--- config.mk ---
export PLATFORM = asap7
export DESIGN_NAME = cmp_run_monitor_flat
export DESIGN_NICKNAME = d
export VERILOG_FILES = /design/src/rtl/cmp_pkg.sv /design/src/rtl/cmp_run_monitor_if.sv /design/src/rtl/cmp_done_detect.sv /design/src/rtl/cmp_run_monitor.sv /design/src/flat_wrapper.sv
export SDC_FILE = /design/constraint.sdc
export NUM_CORES = 1
export LEC_CHECK = 0
export BUFFER_PORTS_ARGS = -buffer_cell BUFx2_ASAP7_75t_R
export CORE_ASPECT_RATIO = 0.5
export CORE_MARGIN = 1.5
export CORE_UTILIZATION = 44
export CORNER = BC
export DETAILED_ROUTE_END_ITERATION = 7
export GPL_TIMING_DRIVEN = 0
export PLACE_DENSITY_LB_ADDON = 0.15
export SYNTH_ARGS = -nofsm -noshare
export SYNTH_HDL_FRONTEND = slang
export SYNTH_HIERARCHICAL = 1
export SYNTH_MINIMUM_KEEP_SIZE = 0
export SYNTH_SLANG_ARGS = --single-unit
--- constraint.sdc ---
# times in ps, capacitances in fF
create_clock -name clk -period 869 [get_ports clk]
set_input_delay 217.25 -clock clk [delete_from_list [all_inputs] [get_ports clk]]
set_output_delay 217.25 -clock clk [all_outputs]
set_load 2 [all_outputs]
--- src/rtl/cmp_pkg.sv ---
// Shared definitions for the CMP run monitor: NOP encoding, FSM states and default widths.
package cmp_pkg;

    localparam logic [31:0] NOP_INST   = 32'h0000_0000;
    localparam int unsigned DEF_INST_W = 32;
    localparam int unsigned DEF_ADDR_W = 8;
    localparam int unsigned DEF_DATA_W = 64;

    typedef enum logic [2:0] {
        StRun   = 3'd0,
        StFlush = 3'd1,
        StRd    = 3'd2,
        StWait  = 3'd3,
        StHold  = 3'd4,
        StDone  = 3'd5
    } cmp_state_e;

    // Index width that stays legal (>= 1) for a single-entry range.
    function automatic int unsigned idx_w(input int unsigned n);
        return (n > 1) ? $clog2(n) : 1;
    endfunction

endpackage

--- src/rtl/cmp_run_monitor_if.sv ---
// DMEM read port and dump stream shared between the run monitor and its neighbours.
interface cmp_run_monitor_if
    import cmp_pkg::*;
#(
    parameter int unsigned NUM_NODES = 4,
    parameter int unsigned ADDR_W    = DEF_ADDR_W,
    parameter int unsigned DATA_W    = DEF_DATA_W
);

    localparam int unsigned NODE_W = idx_w(NUM_NODES);

    logic              dmem_rd_en;
    logic [NODE_W-1:0] dmem_node_sel;
    logic [ADDR_W-1:0] dmem_addr;
    logic [DATA_W-1:0] dmem_rd_data;

    logic              dump_valid;
    logic              dump_ready;
    logic [NODE_W-1:0] dump_node;
    logic [ADDR_W-1:0] dump_addr;
    logic [DATA_W-1:0] dump_data;

    modport master (
        output dmem_rd_en, dmem_node_sel, dmem_addr,
        input  dmem_rd_data,
        output dump_valid, dump_node, dump_addr, dump_data,
        input  dump_ready
    );

    modport slave (
        input  dmem_rd_en, dmem_node_sel, dmem_addr,
        output dmem_rd_data,
        input  dump_valid, dump_node, dump_addr, dump_data,
        output dump_ready
    );

endinterface

--- src/rtl/cmp_done_detect.sv ---
// Program-completion detector: per-node NOP compare, optional sticky flags, AND-reduce.
module cmp_done_detect
    import cmp_pkg::*;
#(
    parameter int unsigned NUM_NODES   = 4,
    parameter int unsigned INST_W      = DEF_INST_W,
    parameter bit          STICKY_DONE = 1'b0
) (
    input  logic                        clk,
    input  logic                        reset,
    input  logic                        en,
    input  logic [NUM_NODES*INST_W-1:0] node_inst_in,
    output logic                        all_nop
);

    logic [NUM_NODES-1:0] nop_now;

    always_comb begin
        nop_now = '0;
        for (int i = 0; i < NUM_NODES; i++) begin
            nop_now[i] = (node_inst_in[i*INST_W +: INST_W] == INST_W'(NOP_INST));
        end
    end

    if (STICKY_DONE) begin : g_sticky
        logic [NUM_NODES-1:0] seen_q;
        logic [NUM_NODES-1:0] seen_d;

        always_comb begin
            seen_d = seen_q;
            if (en) begin
                seen_d = seen_q | nop_now;
            end
        end

        always_ff @(posedge clk) begin
            if (!reset) begin
                seen_q <= '0;
            end else begin
                seen_q <= seen_d;
            end
        end

        // Flags raised this cycle already count towards completion.
        assign all_nop = en & (&(seen_q | nop_now));
    end else begin : g_same_cycle
        assign all_nop = en & (&nop_now);
    end

endmodule

--- src/rtl/cmp_run_monitor.sv ---
// Run-control and DMEM dump sequencer: cycle counting, completion/watchdog detection,
// flush delay, then a node-by-node DMEM readout as a valid/ready stream.
module cmp_run_monitor
    import cmp_pkg::*;
#(
    parameter int unsigned NUM_NODES      = 4,
    parameter int unsigned INST_W         = DEF_INST_W,
    parameter int unsigned ADDR_W         = DEF_ADDR_W,
    parameter int unsigned DATA_W         = DEF_DATA_W,
    parameter int unsigned DUMP_DEPTH     = 128,
    parameter int unsigned FLUSH_CYCLES   = 5,
    parameter int unsigned TIMEOUT_CYCLES = 12500,
    parameter int unsigned CNT_W          = 32,
    parameter bit          STICKY_DONE    = 1'b0
) (
    input  logic                        clk,
    input  logic                        reset,
    input  logic [NUM_NODES*INST_W-1:0] node_inst_in,
    cmp_run_monitor_if.master           bus,
    output logic [CNT_W-1:0]            cycle_count,
    output logic                        run_done,
    output logic                        timed_out,
    output logic                        dump_done
);

    localparam int unsigned NODE_W  = idx_w(NUM_NODES);
    localparam int unsigned FLUSH_W = idx_w(FLUSH_CYCLES);

    localparam logic [NODE_W-1:0]  LAST_NODE  = NODE_W'(NUM_NODES - 1);
    localparam logic [ADDR_W-1:0]  LAST_ADDR  = ADDR_W'(DUMP_DEPTH - 1);
    localparam logic [FLUSH_W-1:0] LAST_FLUSH = FLUSH_W'(FLUSH_CYCLES - 1);
    localparam logic [CNT_W-1:0]   TMO_LAST   = CNT_W'(TIMEOUT_CYCLES - 1);

    cmp_state_e         state_q, state_d;
    logic [CNT_W-1:0]   count_q, count_d;
    logic               run_done_q, run_done_d;
    logic               timed_out_q, timed_out_d;
    logic [FLUSH_W-1:0] flush_q, flush_d;
    logic [NODE_W-1:0]  node_q, node_d;
    logic [ADDR_W-1:0]  addr_q, addr_d;
    logic [DATA_W-1:0]  hold_data_q, hold_data_d;
    logic [NODE_W-1:0]  hold_node_q, hold_node_d;
    logic [ADDR_W-1:0]  hold_addr_q, hold_addr_d;

    logic run_en;
    logic all_nop;

    assign run_en = (state_q == StRun);

    cmp_done_detect #(
        .NUM_NODES   (NUM_NODES),
        .INST_W      (INST_W),
        .STICKY_DONE (STICKY_DONE)
    ) u_done_detect (
        .clk          (clk),
        .reset        (reset),
        .en           (run_en),
        .node_inst_in (node_inst_in),
        .all_nop      (all_nop)
    );

    always_comb begin
        state_d     = state_q;
        count_d     = count_q;
        run_done_d  = run_done_q;
        timed_out_d = timed_out_q;
        flush_d     = flush_q;
        node_d      = node_q;
        addr_d      = addr_q;
        hold_data_d = hold_data_q;
        hold_node_d = hold_node_q;
        hold_addr_d = hold_addr_q;

        unique case (state_q)
            StRun: begin
                if (count_q != '1) begin
                    count_d = count_q + 1'b1;
                end
                flush_d = '0;
                node_d  = '0;
                addr_d  = '0;
                // Completion wins over a watchdog expiring in the same cycle.
                if (all_nop) begin
                    run_done_d = 1'b1;
                    state_d    = StFlush;
                end else if (count_q == TMO_LAST) begin
                    timed_out_d = 1'b1;
                    state_d     = StFlush;
                end
            end
            StFlush: begin
                node_d = '0;
                addr_d = '0;
                if (flush_q == LAST_FLUSH) begin
                    state_d = StRd;
                end else begin
                    flush_d = flush_q + 1'b1;
                end
            end
            StRd: begin
                state_d = StWait;
            end
            StWait: begin
                hold_data_d = bus.dmem_rd_data;
                hold_node_d = node_q;
                hold_addr_d = addr_q;
                state_d     = StHold;
            end
            StHold: begin
                if (bus.dump_ready) begin
                    if (addr_q == LAST_ADDR) begin
                        addr_d = '0;
                        if (node_q == LAST_NODE) begin
                            state_d = StDone;
                        end else begin
                            node_d  = node_q + 1'b1;
                            state_d = StRd;
                        end
                    end else begin
                        addr_d  = addr_q + 1'b1;
                        state_d = StRd;
                    end
                end
            end
            StDone: begin
                state_d = StDone;
            end
            default: begin
                state_d = StRun;
            end
        endcase
    end

    always_ff @(posedge clk) begin
        if (!reset) begin
            state_q     <= StRun;
            count_q     <= '0;
            run_done_q  <= 1'b0;
            timed_out_q <= 1'b0;
            flush_q     <= '0;
            node_q      <= '0;
            addr_q      <= '0;
            hold_data_q <= '0;
            hold_node_q <= '0;
            hold_addr_q <= '0;
        end else begin
            state_q     <= state_d;
            count_q     <= count_d;
            run_done_q  <= run_done_d;
            timed_out_q <= timed_out_d;
            flush_q     <= flush_d;
            node_q      <= node_d;
            addr_q      <= addr_d;
            hold_data_q <= hold_data_d;
            hold_node_q <= hold_node_d;
            hold_addr_q <= hold_addr_d;
        end
    end

    assign bus.dmem_rd_en    = (state_q == StRd);
    assign bus.dmem_node_sel = node_q;
    assign bus.dmem_addr     = addr_q;
    assign bus.dump_valid    = (state_q == StHold);
    assign bus.dump_node     = hold_node_q;
    assign bus.dump_addr     = hold_addr_q;
    assign bus.dump_data     = hold_data_q;

    assign cycle_count = count_q;
    assign run_done    = run_done_q;
    assign timed_out   = timed_out_q;
    assign dump_done   = (state_q == StDone);

endmodule

--- src/flat_wrapper.sv ---
// flat-port wrapper written by rule: the top's interface ports become plain ports
module cmp_run_monitor_flat import cmp_pkg::*;
#(
    parameter int unsigned NUM_NODES      = 4,
    parameter int unsigned INST_W         = DEF_INST_W,
    parameter int unsigned ADDR_W         = DEF_ADDR_W,
    parameter int unsigned DATA_W         = DEF_DATA_W,
    parameter int unsigned DUMP_DEPTH     = 128,
    parameter int unsigned FLUSH_CYCLES   = 5,
    parameter int unsigned TIMEOUT_CYCLES = 12500,
    parameter int unsigned CNT_W          = 32,
    parameter bit          STICKY_DONE    = 1'b0
)
  (clk, reset, node_inst_in, cycle_count, run_done, timed_out, dump_done, bus_dmem_rd_en, bus_dmem_node_sel, bus_dmem_addr, bus_dmem_rd_data, bus_dump_valid, bus_dump_node, bus_dump_addr, bus_dump_data, bus_dump_ready);
  cmp_run_monitor_if #(.NUM_NODES(NUM_NODES), .ADDR_W(ADDR_W), .DATA_W(DATA_W)) bus_i ();
  input  logic clk;
  input  logic reset;
  input  logic [NUM_NODES*INST_W-1:0] node_inst_in;
  output logic [CNT_W-1:0] cycle_count;
  output logic run_done;
  output logic timed_out;
  output logic dump_done;
  output wire logic [$bits(bus_i.dmem_rd_en)-1:0] bus_dmem_rd_en;
  output wire logic [$bits(bus_i.dmem_node_sel)-1:0] bus_dmem_node_sel;
  output wire logic [$bits(bus_i.dmem_addr)-1:0] bus_dmem_addr;
  input wire logic [$bits(bus_i.dmem_rd_data)-1:0] bus_dmem_rd_data;
  output wire logic [$bits(bus_i.dump_valid)-1:0] bus_dump_valid;
  output wire logic [$bits(bus_i.dump_node)-1:0] bus_dump_node;
  output wire logic [$bits(bus_i.dump_addr)-1:0] bus_dump_addr;
  output wire logic [$bits(bus_i.dump_data)-1:0] bus_dump_data;
  input wire logic [$bits(bus_i.dump_ready)-1:0] bus_dump_ready;
  assign bus_dmem_rd_en = bus_i.dmem_rd_en;
  assign bus_dmem_node_sel = bus_i.dmem_node_sel;
  assign bus_dmem_addr = bus_i.dmem_addr;
  assign bus_i.dmem_rd_data = bus_dmem_rd_data;
  assign bus_dump_valid = bus_i.dump_valid;
  assign bus_dump_node = bus_i.dump_node;
  assign bus_dump_addr = bus_i.dump_addr;
  assign bus_dump_data = bus_i.dump_data;
  assign bus_i.dump_ready = bus_dump_ready;
  cmp_run_monitor #(.NUM_NODES(NUM_NODES), .INST_W(INST_W), .ADDR_W(ADDR_W), .DATA_W(DATA_W), .DUMP_DEPTH(DUMP_DEPTH), .FLUSH_CYCLES(FLUSH_CYCLES), .TIMEOUT_CYCLES(TIMEOUT_CYCLES), .CNT_W(CNT_W), .STICKY_DONE(STICKY_DONE)) u_core (.clk(clk), .reset(reset), .node_inst_in(node_inst_in), .bus(bus_i), .cycle_count(cycle_count), .run_done(run_done), .timed_out(timed_out), .dump_done(dump_done));
endmodule
Word-level counts from Yosys, hierarchy flattened

Index checks and enable logic that the tools add are counted.

Bits in registers: 124
Bits of input ports: 195
Logic and storage cells: 64

Add/sub/neg operators: 4
Equality and inequality tests: 16
Multiplexer cells: 16
Bitwise gates (word level): 2
Reductions and logical operators: 16

Operator list:

| kind                    | count |
|---|---|
| $logic_not A32 Y1       | 4 |
| $add A32 B1 Y32 const B | 1 |
| $eq A32 B14 Y1 const B  | 1 |
| $ne A32 B32 Y1 const B  | 1 |
| $mux W3                 | 7 |
| $pmux W3 S6             | 1 |
| $mux W8                 | 2 |
| $pmux W8 S2             | 1 |
| $eq A3 B3 Y1 const B    | 3 |
| $add A8 B1 Y8 const B   | 1 |
| $eq A8 B7 Y1 const B    | 1 |
| $reduce_and A2 Y1       | 4 |
| $reduce_and A4 Y1       | 2 |
| $eq A3 B2 Y1 const B    | 2 |
| $mux W2                 | 3 |
| $ne A2 B1 Y1 const B    | 3 |
| $pmux W3 S2             | 1 |
| $reduce_and A3 Y1       | 2 |
| $ne A2 B2 Y1 const B    | 2 |
| $pmux W2 S2             | 1 |
| $reduce_bool A2 Y1      | 2 |
| $add A3 B1 Y3 const B   | 1 |
| $eq A3 B1 Y1 const B    | 1 |
| $logic_not A3 Y1        | 1 |
| other kinds (6)         | 6 |

Longest topological paths before layout

Depth in word-level cells: 5
Depth in mapped cells: 13
Gate-level depth less buffers: 11

Cells and area by module

The synthesis kept the hierarchy.

By module, submodules not included:

| module          | times used | cells each | area an instance (um^2) | seq. area each (um^2) |
|---|---|---|---|---|
| cmp_run_monitor | 1          | 656        | 82.173                  | 36.158 |
| cmp_done_detect | 1          | 40         | 4.199                   | 0.000 |

Worst setup path after synthesis

Ideal clock, no wire load.

Path type: input to register
Start point: input node_inst_in[117]
End point: register u_core.state_q[0]
Arrival time: 396.2 ps
Required time: 853.8 ps
Setup slack: 457.6 ps
Stages: 9
Cell sequence: OR4x1 OR5x1 OR4x1 OR4x1 NOR2x1 INVx1 NAND2x1 OA211x2 OA211x2

Longest elaborated chain between the ends: 5
Elaborated cells on any way between the ends: 7

Ends and longest elaborated chain:

| item                                             | line                   | RTL |
|---|---|---|
| start, declared                                  | flat_wrapper.sv:18     | `input logic [NUM_NODES*INST_W-1:0] node_inst_in;` |
| $logic_not A32 Y1 (*)                            | cmp_done_detect.sv:21  | `nop_now[i] = (node_inst_in[i*INST_W +: INST_W] == INST_W'(NOP_INST));` |
| $reduce_and A4 Y1 (*)                            | cmp_done_detect.sv:47  | `assign all_nop = en & (&nop_now);` |
| $and A1 B1 Y1 (*)                                | cmp_done_detect.sv:47  |  |
| net u_core.all_nop                               | cmp_run_monitor.sv:46  | `logic all_nop;` |
| $mux W3 or $ne A3 B1 Y1 (tied branches)          | -                      |  |
| $pmux W3 S6 or $reduce_and A3 Y1 (tied branches) | -                      |  |
| end signal, assigned                             | cmp_run_monitor.sv:136 | `state_q <= StRun;` |
| end signal, assigned                             | cmp_run_monitor.sv:147 | `state_q <= state_d;` |
| end, declared                                    | cmp_run_monitor.sv:34  | `cmp_state_e state_q, state_d;` |

Mark *: on every way through the listed nets, which the timed path passes. The rest lies on a longest branch.
A chain may end at the register's enable or synchronous reset.

Worst setup path after layout

Start point: register u_core.state_q[0]
End point: output dump_done

Longest elaborated chain between the ends: 1

Ends and longest elaborated chain:

| item          | line                   | RTL |
|---|---|---|
| $eq A3 B3 Y1  | cmp_run_monitor.sv:171 | `assign dump_done = (state_q == StDone);` |
| end, declared | flat_wrapper.sv:22     | `output logic dump_done;` |

No other way between the ends.

==> reports/results.ini <==
[drt]
ant_nets=0
drc=0
drtIter0Drc=183
drt-wirelength-per-cell_um=2.435
dr_total_vias=8001
viasPerCell=7.182
first_pass_iters=4
wl_mm=2.713

[cells_and_area]
final_core_util_pct=61.51
nNetsFinal=1224
drive_gt1_share_pct=49.52
multi_input_area_um2=41.60
fill_cells=1065
antenna_cells=0
seqCellArea_um2=36.16
final_cell_mix=BUFx2, INVx1, DFFHQNx1, NAND2x1, OA211x2
final_common_cell=BUFx2
area_growth_syn_to_layout_pct=36.80
layout.cells.non_filler=1114

[setup_path]
crit_start=u_core/state_q[0]
arrival_ps=189
worstSetupPathType=reg2out
crit_path_start_kind=flop
crit_fanout=10
critPathRequiredTime_ps=652
endpoint_kind=primary output
r2r-start=u_core/state_q[1]

[global_routing]
grt_remaining_overflow=0
grt_pass1_wl_mm=4.065
grt.total_usage_pct=10.88
grt_max_degree=17
grt_pass1_vias=7772

[min_path]
worstHoldStart=u_core/cycle_count[31]
hold_class=reg2reg

[place]
portBuffers=314
gp_congestion=0.7049
post-dp-hpwl_mm=2.186
pre_cts_ws_ps=432.3
dpl.cell_count=1082

[sta]
rsz0062_at_grt=no
tns_ps=0
whs_ps=44.03
worstMarginPinSlew_ps=97.34
fin_crit_sh_pct=46.76
setup_viol=0
layout_min_cycle_time_ps=406.3
worst_clock_skew_ps=4.611
slew_headroom_pct=69.58
layout_setup_ws_ps=462.7
maxSlewViolCount=0
clock.fmax_mhz=2461
final-hold-violation-count=0

[floorplan]
die-area_um2=294.5
fp.coreArea_um2=192.1
rows=36
ios=316
die_height_um=12.91
die_x_um=22.81
start_util_pct=44.96

[cts]
cts_root_buffer=BUFx4
clock_latency_ps=62
holdBufCountCts=0
clock_sinks=124
post_cts_resized=0
path_clk_slew_ps=12
cts_max_level=4
cts_buffer_depth=2
cts_setup_buffers=0
cts_buffers=17
cts_tree=built

[synth]
synthTopCellsByArea=DFFHQNx1, OA211x2, NAND2x1
synth_top_area_share_pct=41.86
syn_nets=891
yosysWarnings=34
yosysTopAreaCell=DFFHQNx1
synth_area_per_cell_um2=0.1241
syn-cell-area_um2=86.37
synth_seq_cells=124
synthCells=696
synth-seq-area-share_pct=41.86
synthFlopType=DFFHQNx1
async_reset_ff_share_pct=0
synth.distinct_cells=28

[outcome]
status=finished clean

[power_and_ir_drop]
ir_drop_mv=1.768
leakagePower_nw=78.58
powerDensity_nw_per_um2=4849

[job]
max_cap_violations=0

-- path summary, 6_finish.rpt --
kind | to | slack, ps | depth (start not counted)
setup reg to reg | u_core/state_q[0] | 520 | 13
hold reg to reg | u_core/cycle_count[31] | 44 | 1
setup / recovery | dump_done | 463 | 4
hold / removal | u_core/cycle_count[31] | 44 | 1
-- layout make-up --
cell class | instances | area share [%]
multi-input combinational | 404 | 35.20
sequential | 124 | 30.60
timing repair buffer | 314 | 19.37
clock buffer | 26 | 5.257
inverter | 128 | 4.738
buffer | 40 | 2.554
tap | 72 | 1.777
clock inverter | 6 | 0.4936
-- state kept, by name, indices dropped and copies added (netlist names) --
name	flops
u_core/bus.dump_data	64
u_core/cycle_count	32
u_core/bus.dmem_addr	8
u_core/bus.dump_addr	8
u_core/flush_q	3
u_core/state_q	3
u_core/bus.dmem_node_sel	2
u_core/bus.dump_node	2
u_core/run_done	1
u_core/timed_out	1
-- stage by stage --
| step | power, W | cell area [um2] |
|---|---|---|
| 2_1_floorplan | 0.0002446 | 86.37 |
| 3_3_place_gp | 0.0002682 | 111.4 |
| 3_5_place_dp | 0.0002685 | 111.4 |
| 4_1_cts | 0.0005746 | 118.2 |
| 5_1_grt | 0.0005839 | 118.2 |
| 6_report | 0.0005729 | 118.2 |
-- worst max-delay path, cell delays in order (launching register included) --
cell	delay [ps]
DFFHQNx1	43
BUFx2	29
INVx1	18
AND3x1	21
BUFx2	16
-- synthesized netlist by cell type, types with 2 or more instances --
master    count
AND3x1       20
BUFx3         2
AND4x1       12
NAND3x1       2
OA211x2      90
AOI221x1      2
NOR3x1        5
AND2x2        7
OA21x2       19
OR4x1        42
NOR2x1       18
OR4x2         2
AO21x1       11
OR2x2        10
OR5x1        20
OR3x1        22
BUFx2        37
AND5x1        6
AOI21x1       7
NAND2x1      90
INVx1       128
OAI21x1      14
DFFHQNx1    124
AOI211x1      2
-- where the power goes --
part	internal, W	switching (W)	total, W
clock	0.000209	0.000101	0.000311
combinational	0.0000235	0.0000189	0.0000424
sequential	0.000218	0.00000192	0.000220
-- routing by layer --
| layer | routed length (um) | GRT usage, % | vias up |
|---|---|---|---|
| M1 | - | - | 3080 |
| M2 | 964 | 22.09 | 4037 |
| M3 | 1130 | 19.60 | 687 |
| M4 | 401 | 6.735 | 193 |
| M5 | 210 | 5.296 | 2 |
| M6 | 0 | 0 | 2 |
| M7 | 6 | 0.2183 | - |
-- kinds of logic (layout without fill, tap and decap cells) --
group           count (synthesis)  count (layout)  synth area share [%]
flops                         124             124                 41.86
xor+xnor                        2               2                0.3883
simple gates                  256             256                 28.38
buf+inv                       168             514                 9.976
compound gates                146             146                 19.40
(Power assumes the default switching activity.)
